File: config.mk
export PLATFORM = ihp-sg13g2
export DESIGN_NAME = sign_mag_alu_acc
export DESIGN_NICKNAME = d
export VERILOG_FILES = /design/src/rtl/sign_mag_alu_acc.sv
export SDC_FILE = /design/constraint.sdc
export NUM_CORES = 1
export LEC_CHECK = 0
export BUFFER_PORTS_ARGS = -buffer_cell sg13g2_buf_2
export CORE_MARGIN = 20
export CORE_UTILIZATION = 50
export DETAILED_ROUTE_END_ITERATION = 8
export GPL_TIMING_DRIVEN = 0
export MAX_ROUTING_LAYER = Metal4
export PLACE_DENSITY = 0.78
export SLEW_MARGIN = 15
export SYNTH_ARGS = -nofsm -noshare
export SYNTH_HDL_FRONTEND = slang
export SYNTH_SLANG_ARGS = --single-unit
File: constraint.sdc
create_clock -name clk -period 2.65 [get_ports clk]
set_clock_uncertainty 0.15 [all_clocks]
set_input_delay 0.53 -clock clk [delete_from_list [all_inputs] [get_ports clk]]
set_output_delay 0.53 -clock clk [all_outputs]
set_load 0.03 [all_outputs]
File: src/rtl/sign_mag_alu_acc.sv
`default_nettype none
// +--------------------------------------------------------------------------+
// | Module   : sign_mag_alu_acc                                              |
// | Purpose  : Registered sign-magnitude add/subtract unit with a running    |
// |            accumulator and valid/ready handshakes on both sides.         |
// |            Operands and results are N-bit sign-magnitude: the MSB is     |
// |            the sign (1 = negative) and the low N-1 bits are the          |
// |            magnitude.                                                    |
// | Ports    : clk        rising-edge clock                                  |
// |            rst_n      asynchronous active-low reset                      |
// |            in_valid   operand/op presented                               |
// |            in_ready   block can accept this cycle                        |
// |            op         00 A+B, 01 A-B, 10 acc+=A, 11 clear acc            |
// |            A, B       sign-magnitude operands (B unused for op 10/11)    |
// |            out_valid  Sum/ovf hold a result                              |
// |            out_ready  consumer takes the result                          |
// |            Sum        registered result, never negative zero            |
// |            ovf        magnitude overflow on this result                  |
// |            acc        current accumulator value (registered)            |
// | Options  : SIGN_MAG_SATURATE_EN - when defined, an overflowing result    |
// |            saturates to the largest magnitude with its sign kept.        |
// |            When undefined, the magnitude wraps to the low N-1 bits of    |
// |            the true sum.                                                 |
// | Revision : 1.0 - initial release                                         |
// +--------------------------------------------------------------------------+
module sign_mag_alu_acc #(
  parameter int N = 5
) (
  input  logic         clk,
  input  logic         rst_n,
  input  logic         in_valid,
  output logic         in_ready,
  input  logic [1:0]   op,
  input  logic [N-1:0] A,
  input  logic [N-1:0] B,
  output logic         out_valid,
  input  logic         out_ready,
  output logic [N-1:0] Sum,
  output logic         ovf,
  output logic [N-1:0] acc
);

  // Magnitude width
  localparam int M = N - 1;

  localparam logic [1:0] OP_ADD = 2'b00;
  localparam logic [1:0] OP_SUB = 2'b01;
  localparam logic [1:0] OP_ACC = 2'b10;
  localparam logic [1:0] OP_CLR = 2'b11;

  logic         accept;

  // Normalised operand fields (negative zero folded to +0)
  logic [M-1:0] a_mag;
  logic [M-1:0] b_mag;
  logic [M-1:0] acc_mag;
  logic         a_sgn;
  logic         b_sgn;
  logic         b_sgn_inv;
  logic         acc_sgn;

  // Selected operand pair
  logic         x_sgn;
  logic [M-1:0] x_mag;
  logic         y_sgn;
  logic [M-1:0] y_mag;

  // Arithmetic
  logic [M:0]   mag_sum;
  logic         x_ge_y;
  logic         res_sgn;
  logic [M-1:0] res_mag;
  logic         res_ovf;
  logic [N-1:0] res;

  assign in_ready = !out_valid || out_ready;
  assign accept   = in_valid && in_ready;

  always_comb begin
    a_mag     = A[M-1:0];
    b_mag     = B[M-1:0];
    acc_mag   = acc[M-1:0];
    a_sgn     = A[N-1] & (|a_mag);
    b_sgn     = B[N-1] & (|b_mag);
    // Inverting B's sign must not turn +0 into -0
    b_sgn_inv = ~B[N-1] & (|b_mag);
    acc_sgn   = acc[N-1] & (|acc_mag);
  end

  always_comb begin
    x_sgn = 1'b0;
    x_mag = '0;
    y_sgn = 1'b0;
    y_mag = '0;
    case (op)
      OP_ADD: begin
        x_sgn = a_sgn;
        x_mag = a_mag;
        y_sgn = b_sgn;
        y_mag = b_mag;
      end
      OP_SUB: begin
        x_sgn = a_sgn;
        x_mag = a_mag;
        y_sgn = b_sgn_inv;
        y_mag = b_mag;
      end
      OP_ACC: begin
        x_sgn = acc_sgn;
        x_mag = acc_mag;
        y_sgn = a_sgn;
        y_mag = a_mag;
      end
      default: begin
        // Clear: operands stay zero, result is +0
      end
    endcase
  end

  always_comb begin
    mag_sum = {1'b0, x_mag} + {1'b0, y_mag};
    x_ge_y  = (x_mag >= y_mag);
    res_sgn = 1'b0;
    res_mag = '0;
    res_ovf = 1'b0;

    if (x_sgn == y_sgn) begin
      // Like signs: add magnitudes, carry out of the magnitude is overflow
      res_sgn = x_sgn;
      res_ovf = mag_sum[M];
`ifdef SIGN_MAG_SATURATE_EN
      res_mag = mag_sum[M] ? {M{1'b1}} : mag_sum[M-1:0];
`else
      res_mag = mag_sum[M-1:0];
`endif
    end else if (x_ge_y) begin
      res_sgn = x_sgn;
      res_mag = x_mag - y_mag;
    end else begin
      res_sgn = y_sgn;
      res_mag = y_mag - x_mag;
    end

    if (op == OP_CLR) begin
      res_sgn = 1'b0;
      res_mag = '0;
      res_ovf = 1'b0;
    end

    // A zero magnitude (including a wrapped overflow) is always +0
    res = {res_sgn & (|res_mag), res_mag};
  end

  always_ff @(posedge clk or negedge rst_n) begin
    if (!rst_n) begin
      out_valid <= 1'b0;
      Sum       <= '0;
      ovf       <= 1'b0;
      acc       <= '0;
    end else if (accept) begin
      // Covers both a fresh accept and a same-edge transfer + accept
      out_valid <= 1'b1;
      Sum       <= res;
      ovf       <= res_ovf;
      if (op == OP_ACC) begin
        acc <= res;
      end else if (op == OP_CLR) begin
        acc <= '0;
      end
    end else if (out_ready) begin
      out_valid <= 1'b0;
    end
  end

endmodule
`default_nettype wire

Word level (Yosys, flattened, before mapping) --
Index checks and enable logic that the tools add are counted.
Word-level totals: logic and storage cells 46, RAM bits 0, bits in registers 12, output and inout bits 13, input bits 16, memories kept 0, bits in read-only memories 0, bits in latches 0
Operators by class: bitwise logic cells 6, reduce and logical (&&, ||, !) cells 12, add/subtract/negate cells 3, shifts and indexed selects 0, divide/modulo/power cells 0, eq/ne operators 4, $lt $le $gt $ge 1, multiplexer cells 16, multipliers 0
Operator list (count):
- $pmux 4 s2 | 2
- $reduce_or 4->1 | 4
- $mux 4 | 3
- $mux 5 | 2
- $sub 4x4->4 | 2
- $mux 1 | 7
- $add 4x4->5 | 1
- $and 1x1->1 | 5
- $eq 2x2->1 const B | 2
- $ge 4x4->1 | 1
- $reduce_bool 2->1 | 2
- $pmux 1 s3 | 1
- $eq 2x1->1 const B | 1
- $logic_not 2->1 | 1
- $pmux 1 s2 | 1
- $reduce_and 2->1 | 1
- $reduce_or 2->1 | 1
- $eq 1x1->1 | 1
- $logic_and 1x1->1 | 1
- $logic_not 1->1 | 1
- $logic_or 1x1->1 | 1
- $not 1->1 | 1

Logic depth before layout (Yosys ltp) --
Gate-level depths: netlist of run 1.
word-level depth 10, depth in mapped cells 11, gate-level depth less buffers 9

Worst setup path before layout of run 1 --
Ideal clock, no wire load.
path type input port to flip-flop, start point input port op[1], end point register Sum[4], stages on the path 9, data required time 2.375 ns, slack 0.817 ns, library setup time 0.125 ns, arrival 1.558 ns, buffers on the path 1, cells stage by stage buf_16 mux2_1 and3_1 o21ai_1 nand4_1 mux2_1 xnor2_1 nor4_2 o21ai_1
On the way: cells in the longest elaborated chain, start to end 9, elaborated cells between the ends (all ways) 22, classes of those cells add/sub (3); order compare (1); eq/ne (4); mux (10); bitwise (1); reduce/logical (3)
Ends and longest elaborated chain:
- start: declaration | line 33 | input logic [1:0] op,
- $eq 2x1->1 or $logic_not 2->1 (tied branches) | line 95 | case (op)
- $reduce_or 2->1 (no source line)
- $pmux 4 s2 | line 95
- $sub 4x4->4, or another cell as far along | line 141 | res_mag = y_mag - x_mag;
- $mux 4 | line 136 | end else if (x_ge_y) begin
- $mux 4 | line 127 | if (x_sgn == y_sgn) begin
- $mux 4 | line 144 | if (op == OP_CLR) begin
- $reduce_or 4->1 | line 151 | res = {res_sgn & (|res_mag), res_mag};
- $and 1x1->1 (*) | line 151
- end signal: assignment | line 163 | Sum <= res;
- end: declaration | line 38 | output logic [N-1:0] Sum,
Every way passes the cells marked *; elsewhere a longest branch is shown, timed or not. A chain may end at the register's enable or synchronous reset.

Worst setup path after layout of run 1 --
Same ends and word-level chain as after synthesis.

==> impl_metrics.yaml, run 1 <==
outcome:
  status: "finished, final reports clean"
floorplan:
  die_h_microns: 107.9
  taps: 0
  core-area_sq_mm: 0.004349
  initial_utilization: 0.5298
  die_area_sq_mm: 0.01164
  row_count: 17
  io_pins: 29
  die_x_microns: 107.9
synthesis:
  synth_cell_types: 31
  synth_area_sq_mm: 0.002304
  synth_area_per_cell_sq_um: 13.88
  yosys_warnings: 1
  ys_ff_latch: 12
  synth_cells: 166
  synth_fp_nets: 182
  seq_area_frac_synth: 0.2552
run:
  maxCapViolCount: 0
critical_path:
  rrSetupSlack_ns: 0.76
  reg2reg_from: "acc[1]"
  cp.required_ns: 2.55
  criticalPathCategory: "primary input to flip-flop"
  ff2ff_path_depth: 11
  cp_max_fo: 8
  arrival_ns: 2.31
  endpoint_kind: "flip-flop"
  start_kind: "primary input"
  reg2reg_to: "Sum[4]"
sta:
  fin_setup_tns_ns: 0
  setup_viol: 0
  tightest_slew_ns: 0.2391
  max_freq_ghz: 0.4158
  drv_slew: 0
  finalCritPeriodShare: 0.9075
  rsz0062_at_grt: "false"
  slew_headroom: 0.9046
  layout_min_cycle_time_ns: 2.405
  hold_viol: 0
  drv_fanout: 0
clock_network:
  cts_tree: "done"
  ctsHtreeMaxLevel: 1
  clkTransAtPathRegs_ns: 0.06
  cts_buffers: 3
  cts_setup_buffers: 0
  clock_latency_ns: 0.17
  cts-resized-gates: 0
  cts_hold_buffers: 0
  cts_sinks: 12
  cts_root_buf: "buf_2"
  clockBufferDepth: 2
cells_and_area:
  area_growth_pct: 14.65
  num_antenna_cells: 0
  fin_util: 0.6074
  fin_area_sq_mm: 0.002642
  nFillCells: 235
  stdcell_count: 205
  finalNetCount: 223
  drive_gt1_frac: 0.2146
drt:
  vias: 1329
  via_per_inst: 6.483
  dr.pass1.iters: 4
  postRouteWirelength_microns: 5043
  first_iter_violations: 124
  drc_errors: 0
  post_drt_wl_per_cell_microns: 24.60
  ant_nets: 0
global_routing:
  antenna_found_initial: 0
  grt_first_pass_wirelength_microns: 8042
  overflow: 0
  grt_pass1_vias: 1321
  grt_max_degree: 9
  grt_use_total: 0.08817
power_and_ir_drop:
  powerDensity_mw_per_mm2: 241.7
  leakagePower_nw: 124.3
  worst_ir_drop_vdd_uv: 1562
placed_design:
  placed_cell_area_sq_mm: 0.002615
  port_buffers: 27
  gp_congestion: 0.6079
  placed_cells: 202
  dp_hpwl_microns: 4125
min_path:
  whs_path_depth: 2
  holdCritStartpoint: "Sum[4]"
  hold_end: "Sum[4]"
  min_path_type: "flip-flop to flip-flop"
-- worst max-delay path by stage --
stage                      from  slack (ns)  endpoint
after detailed placement  op[1]        0.08    Sum[4]
after CTS                 op[1]        0.27    Sum[4]
after global routing      op[1]        0.11    Sum[4]
after global placement    op[1]        0.54    Sum[4]
after floorplan           op[1]        0.82    Sum[4]
final                     op[1]        0.25    Sum[4]
-- kinds of logic (layout without fill, tap and decap cells) --
family	after synthesis	after routing	synth area share
AO/OA/AOI/OAI	41	41	0.1825
flip-flops	12	12	0.2552
AND/OR/NAND/NOR	78	78	0.3103
multiplexers	10	10	0.08900
buffers and inverters	15	54	0.1000
XOR/XNOR	10	10	0.06301
-- flip-flops by register name, indices dropped and copies added, names as in the netlist --
| register | cells |
|---|---|
| acc | 5 |
| out_valid | 1 |
| Sum | 5 |
| ovf | 1 |
-- cell usage after synthesis, drive strengths merged --
cell | instances | share of area
nand4 | 1 | 0.0047
xor2 | 5 | 0.032
nand3 | 3 | 0.012
a221oi | 2 | 0.013
inv | 7 | 0.022
a22oi | 13 | 0.061
and2 | 12 | 0.047
nor2 | 11 | 0.035
mux4 | 1 | 0.017
nand2b | 7 | 0.028
nor2b | 16 | 0.066
nor4 | 4 | 0.028
dfrbpq | 12 | 0.26
and4 | 1 | 0.0063
buf | 8 | 0.078
nor3 | 2 | 0.0079
o21ai | 15 | 0.059
mux2 | 9 | 0.072
a21o | 4 | 0.022
nand3b | 1 | 0.0055
a21oi | 7 | 0.028
and3 | 3 | 0.017
nand2 | 17 | 0.054
xnor2 | 5 | 0.032
-- power breakdown --
group | switching, mW | internal, mW | total [mW]
sequential | 0.0218 | 0.297 | 0.319
combinational | 0.144 | 0.119 | 0.263
clock | 0.0339 | 0.0226 | 0.0566
total | 0.199 | 0.439 | 0.638
-- layout make-up --
class,instances,area (sq um),share of cell area
buffer,8,179.6,0.06799
inverter,7,50.80,0.01923
multi-input combinational,139,1486,0.5625
clock buffer,3,27.22,0.01030
sequential,12,587.9,0.2225
timing repair buffer,36,310.3,0.1174
-- worst max-delay path, stage by stage --
cell     delay (ns)
buf_2          0.08
buf_16         0.08
buf_1          0.20
inv_8          0.05
buf_1          0.17
o21ai_1        0.13
a21oi_1        0.08
o21ai_1        0.14
nand4_1        0.25
mux2_1         0.18
xnor2_1        0.16
nor4_2         0.15
o21ai_1        0.10
-- per-layer routing --
metal | routed length (microns) | track usage | part of all wire
Metal2 | 2635 | 0.1683 | 0.52
Metal3 | 2128 | 0.09424 | 0.42
Metal4 | 279 | 0 | 0.055
Metal5 | 0 | - | 0
-- layout by cell type (no fill, tap or decap), drive strengths merged --
master,n
nand2b,7
dfrbpq,12
a21o,4
nor4,4
nand3b,1
and3,3
nand3,3
nor2,11
xor2,5
inv,7
buf,47
and4,1
nand2,17
mux2,9
nor3,2
o21ai,15
nor2b,16
xnor2,5
a22oi,13
a21oi,7
and2,12
mux4,1
nand4,1
a221oi,2
-- metrics by stage --
stage	hold WS (ns)	total power, mW	setup WS, ns
2_1_floorplan	0.2005	0.5020	0.8166
3_3_place_gp	0.1279	0.5736	0.5434
3_5_place_dp	0.1291	0.5859	0.08470
4_1_cts	0.1547	0.6415	0.2667
5_1_grt	0.1775	0.6744	0.1112
6_report	0.1566	0.6384	0.2450
Note: power is estimated with default switching activity, not from simulation.
==> run 2: changes to the inputs <==
--- a/config.mk
+++ b/config.mk
@@ -7,11 +7,12 @@
 export LEC_CHECK = 0
 export BUFFER_PORTS_ARGS = -buffer_cell sg13g2_buf_2
 export CORE_MARGIN = 20
-export CORE_UTILIZATION = 50
+export CORE_UTILIZATION = 40
 export DETAILED_ROUTE_END_ITERATION = 8
 export GPL_TIMING_DRIVEN = 0
 export MAX_ROUTING_LAYER = Metal4
-export PLACE_DENSITY = 0.78
+export PLACE_DENSITY = 0.65
+export SKIP_LAST_GASP = 1
 export SLEW_MARGIN = 15
 export SYNTH_ARGS = -nofsm -noshare
 export SYNTH_HDL_FRONTEND = slang
==> constraint.sdc (replaced) <==
create_clock -name clk -period 2.65 [get_ports clk]
set_clock_uncertainty 0.15 [all_clocks]
set_input_delay 0.53 -clock clk [delete_from_list [all_inputs] [get_ports clk]]
set_output_delay 0.53 -clock clk [all_outputs]
set_load 0.01 [all_outputs]
==> impl_metrics.yaml, run 2 (same netlist as run 1, synthesis figures left out) <==
clock_network:
  cts_hold_buffers: 0
  clockBufferDepth: 2
  ctsHtreeMaxLevel: 1
  clock_latency_ns: 0.17
  cts_tree: "done"
  cts_root_buf: "buf_4"
  cts_setup_buffers: 0
  clkTransAtPathRegs_ns: 0.04
  cts_sinks: 12
  cts-resized-gates: 0
  cts_buffers: 3
drt:
  drc_errors: 0
  ant_nets: 0
  first_iter_violations: 100
  routed-wl-metal3_microns: 2293
  postRouteWirelength_microns: 4937
  metal2_length_microns: 2511
  post_drt_wl_per_cell_microns: 24.08
  dr.pass1.iters: 4
  wl_metal4_microns: 132
  vias: 1269
  via_per_inst: 6.190
cells_and_area:
  layout_common_cells: "28 x buf_2, 17 x nand2_1, 15 x o21ai_1, 14 x nor2b_1, 13 x a22oi_1"
  fin_util: 0.4911
  finalNetCount: 223
  area_growth_pct: 15.35
  num_antenna_cells: 0
  stdcell_count: 205
  top_regs: "Sum x5, acc x5"
  drive_gt1_frac: 0.2146
  fin_area_sq_mm: 0.002658
  final_common_cell: "buf_2"
floorplan:
  io_pins: 29
  core-area_sq_mm: 0.005412
  initial_utilization: 0.4257
  row_count: 19
  taps: 0
  die_x_microns: 115.9
  die_h_microns: 115.9
  die_area_sq_mm: 0.01343
placed_design:
  dp_slack_ns: 0.07280
  placed_cell_area_sq_mm: 0.002615
  dp_hpwl_microns: 4044
  port_buffers: 27
  gp_congestion: 0.6368
  placed_cells: 202
run:
  maxCapViolCount: 0
power_and_ir_drop:
  internal-power_mw: 0.4585
  p_comb_frac: 0.366
  power.total_mw: 0.6245
  switching_power_mw: 0.1658
  powerDensity_mw_per_mm2: 234.9
  pwr-share-clk: 0.122
  seqPwrFrac: 0.511
  swShare: 0.2655
  leakagePower_nw: 187.7
  worst_ir_drop_vdd_uv: 925.4
critical_path:
  ff2ff_path_depth: 11
  reg2reg_from: "acc[1]"
  cp_max_fo: 8
  criticalPathCategory: "primary input to flip-flop"
  endpoint_kind: "flip-flop"
  rrSetupSlack_ns: 0.77
  arrival_ns: 2.32
  reg2reg_to: "Sum[4]"
  cp.required_ns: 2.55
  start_kind: "primary input"
sta:
  hold_viol: 0
  layout_min_cycle_time_ns: 2.419
  drv_slew: 0
  drv_fanout: 0
  setup_viol: 0
  whs_ns: 0.1448
  finalCritPeriodShare: 0.9128
  finalWorstSetupSlack_ns: 0.2310
  slew_headroom: 0.8957
  max_freq_ghz: 0.4134
  rsz0062_at_grt: "false"
  fin_setup_tns_ns: 0
  tightest_slew_ns: 0.2615
outcome:
  status: "finished, final reports clean"
global_routing:
  antenna_found_initial: 0
  grt_pass1_vias: 1252
  grt_first_pass_wirelength_microns: 7754
  overflow: 0
  grt_use_total: 0.07048
  grt_max_degree: 9
min_path:
  hold_end: "Sum[4]"
  min_path_type: "flip-flop to flip-flop"
  whs_path_depth: 2
  holdCritStartpoint: "Sum[4]"
## run 2: changes by cell type in the layout (fill, tap and decap cells not counted)
cell   change
buf_4      +3
buf_2      -3
## run 2: per-layer routing
layer / vias to the layer above / share of wire / GRT usage
Metal1: 671 / - / -
Metal2: 568 / 0.51 / 0.1271
Metal3: 30 / 0.46 / 0.08078
Metal4: 0 / 0.027 / 0
Metal5: - / 0 / -
## run 2: critical path: stages
cell	delay, ns
buf_2	0.08
buf_16	0.08
buf_1	0.23
inv_8	0.06
buf_1	0.16
o21ai_1	0.13
a21oi_1	0.08
o21ai_1	0.13
nand4_1	0.25
mux2_1	0.18
xnor2_1	0.15
nor4_2	0.16
o21ai_1	0.10
## run 2: area by class of cell
cell class	count	area, sq um
fillers	328	2754
inverters	7	50.80
repair buffers	36	310.3
multi-input cells	139	1486
plain buffers	8	179.6
clock buffers	3	43.55
flip-flops and latches	12	587.9
## run 2: how the worst max path moves through the flow
stage	start	to	cells after the start
6_report	op[1]	Sum[4]	13
3_5_place_dp	op[1]	acc[4]	13
5_1_grt	op[1]	Sum[4]	13
3_3_place_gp	op[0]	Sum[4]	10
4_1_cts	op[1]	Sum[4]	13
2_1_floorplan	op[1]	Sum[4]	9
## run 2: power groups by stage
stage | clock network (mW) | registers [mW] | logic, mW
after global placement | 0 | 0.322 | 0.224
after CTS | 0.0800 | 0.321 | 0.231
final | 0.0764 | 0.319 | 0.229
after floorplan | 0 | 0.326 | 0.146
after global routing | 0.0870 | 0.324 | 0.249
after detailed placement | 0 | 0.324 | 0.229
==> run 3: changes to the inputs <==
--- a/config.mk
+++ b/config.mk
@@ -6,7 +6,7 @@
 export NUM_CORES = 1
 export LEC_CHECK = 0
 export BUFFER_PORTS_ARGS = -buffer_cell sg13g2_buf_2
-export CORE_MARGIN = 20
+export CORE_MARGIN = 30
 export CORE_UTILIZATION = 40
 export DETAILED_ROUTE_END_ITERATION = 8
 export GPL_TIMING_DRIVEN = 0
==> constraint.sdc (replaced) <==
create_clock -name clk -period 2.65 [get_ports clk]
set_clock_uncertainty 0.15 [all_clocks]
set_input_delay 0.1325 -clock clk [delete_from_list [all_inputs] [get_ports clk]]
set_output_delay 0.1325 -clock clk [all_outputs]
set_load 0.01 [all_outputs]
==> impl_metrics.yaml, run 3 (same netlist as run 1, synthesis figures left out) <==
global_routing:
  antenna_found_initial: 0
  overflow: 0
  grt_first_pass_wirelength_microns: 8114
  grt_use_total: 0.05364
  grt_max_degree: 9
  grt_pass1_vias: 1295
critical_path:
  cpMostUsedCell: "buf_1"
  arrival_ns: 1.86
  crit_slowest_cell: "buf_1"
  cp_max_fo: 8
  endpoint_kind: "flip-flop"
  criticalPathCategory: "primary input to flip-flop"
  reg2reg_from: "acc[1]"
  crit_family: "buffers and inverters"
  crit_chain: "buf_2 -> buf_16 -> buf_1 -> buf_8 -> buf_1 -> nor2b_1 -> a22oi_1 -> and2_1 -> a221oi_1 -> a21oi_1 -> xor2_1 -> nor4_2 -> o21ai_1"
  path_buf_inv: 5
  rrSetupSlack_ns: 0.80
  cp.required_ns: 2.55
  start_kind: "primary input"
  reg2reg_to: "acc[4]"
  ff2ff_path_depth: 11
  max_stage_delay_ns: 0.20
drt:
  routed-wl-metal3_microns: 2378
  post_drt_wl_per_cell_microns: 25.67
  ant_nets: 0
  metal2_length_microns: 2767
  first_iter_violations: 76
  wl_metal4_microns: 143
  postRouteWirelength_microns: 5289
  via_per_inst: 6.112
  drc_errors: 0
  vias: 1259
  dr.pass1.iters: 4
sta:
  finalCritPeriodShare: 0.7387
  tightest_slew_ns: 0.2354
  drv_fanout: 0
  hold_viol: 0
  fin_setup_tns_ns: 0
  finalWorstSetupSlack_ns: 0.6923
  setup_viol: 0
  slew_headroom: 0.9061
  drv_slew: 0
  rsz0062_at_grt: "false"
  layout_min_cycle_time_ns: 1.958
  max_freq_ghz: 0.5108
clock_network:
  cts_root_buf: "buf_4"
  clockBufferDepth: 2
  cts_tree: "done"
  clock_latency_ns: 0.17
  ctsHtreeMaxLevel: 1
  clkTransAtPathRegs_ns: 0.04
  cts_sinks: 12
  cts_buffers: 3
  cts-resized-gates: 0
min_path:
  holdCritStartpoint: "out_ready"
  whs_path_depth: 3
  hold_end: "out_valid"
  min_path_type: "primary input to flip-flop"
cells_and_area:
  final_common_cell: "buf_2"
  finalNetCount: 224
  nFillCells: 372
  drive_gt1_frac: 0.2136
  fin_util: 0.4694
  area_growth_pct: 16.06
  top_regs: "Sum x5, acc x5"
  num_antenna_cells: 0
  layout_common_cells: "28 x buf_2, 17 x nand2_1, 15 x o21ai_1, 14 x nor2b_1, 13 x a22oi_1"
  stdcell_count: 206
floorplan:
  row_count: 20
  die_x_microns: 135.9
  die_area_sq_mm: 0.01847
  taps: 0
  die_h_microns: 135.9
  core-area_sq_mm: 0.005697
  io_pins: 29
  initial_utilization: 0.4045
power_and_ir_drop:
  power.total_mw: 0.6276
  powerDensity_mw_per_mm2: 234.7
  leakagePower_nw: 200.4
  worst_ir_drop_vdd_uv: 1084
placed_design:
  dp_slack_ns: 0.5128
  port_buffers: 27
  dp_hpwl_microns: 4532
  placed_cells: 202
  gp_congestion: 0.6337
outcome:
  status: "finished, final reports clean"
run:
  maxCapViolCount: 0
## run 3: cell types whose count changed in the layout (fill, tap and decap cells not counted)
cell	delta
dlygate4sd3_1	+1
## run 3: power breakdown
part | internal [mW] | switching, mW
registers | 0.299 | 0.0203
clock network | 0.0416 | 0.0353
logic | 0.119 | 0.113
total | 0.459 | 0.168
## run 3: what timing repair did
| item | in CTS | in global routing |
|---|---|---|
| setup buffers | 0 | 0 |
| hold buffers | 1 | 0 |
| hold endpoints to repair | 1 | 0 |
## run 3: worst max path at each step
| stage | start | end | slack [ns] | cells past startpoint |
|---|---|---|---|---|
| final | op[1] | acc[4] | 0.69 | 13 |
| after global routing | op[1] | acc[4] | 0.52 | 13 |
| after CTS | op[1] | Sum[4] | 0.69 | 13 |
| after detailed placement | op[1] | Sum[4] | 0.51 | 13 |
| after global placement | op[0] | Sum[4] | 0.92 | 10 |
| after floorplan | acc[1] | Sum[4] | 1.10 | 10 |
## run 3: stage by stage
stage                     instance area (sq um)  hold WS (ns)
after floorplan                            2304       0.07925
after global placement                     2549        0.1292
after detailed placement                   2615        0.1281
after CTS                                  2674       0.05305
after global routing                       2674       0.08838
final                                      2674       0.05443
## run 3: area by class of cell
type | instances | area [sq um] | share of cell area
Multi-Input combinational cell | 139 | 1486 | 0.5556
Buffer | 8 | 179.6 | 0.06716
Clock buffer | 3 | 43.55 | 0.01628
Inverter | 7 | 50.80 | 0.01900
Timing Repair Buffer | 37 | 326.6 | 0.1221
Sequential cell | 12 | 587.9 | 0.2198
## run 3: worst reg2reg max path, stage by stage, from the launching register on
cell	delay [ns]
dfrbpq_1	0.20
buf_8	0.08
buf_1	0.17
nor4_1	0.09
nor3_1	0.14
xnor2_1	0.10
mux2_2	0.18
a21oi_1	0.08
a22oi_1	0.08
xnor2_1	0.18
nor4_2	0.20
o21ai_1	0.09
## run 3: routing by layer
| metal | up-vias | GRT usage | part of all wire |
|---|---|---|---|
| Metal5 | - | - | 0 |
| Metal4 | 0 | 0 | 0.027 |
| Metal3 | 35 | 0.06210 | 0.45 |
| Metal2 | 550 | 0.09632 | 0.52 |
| Metal1 | 674 | - | - |
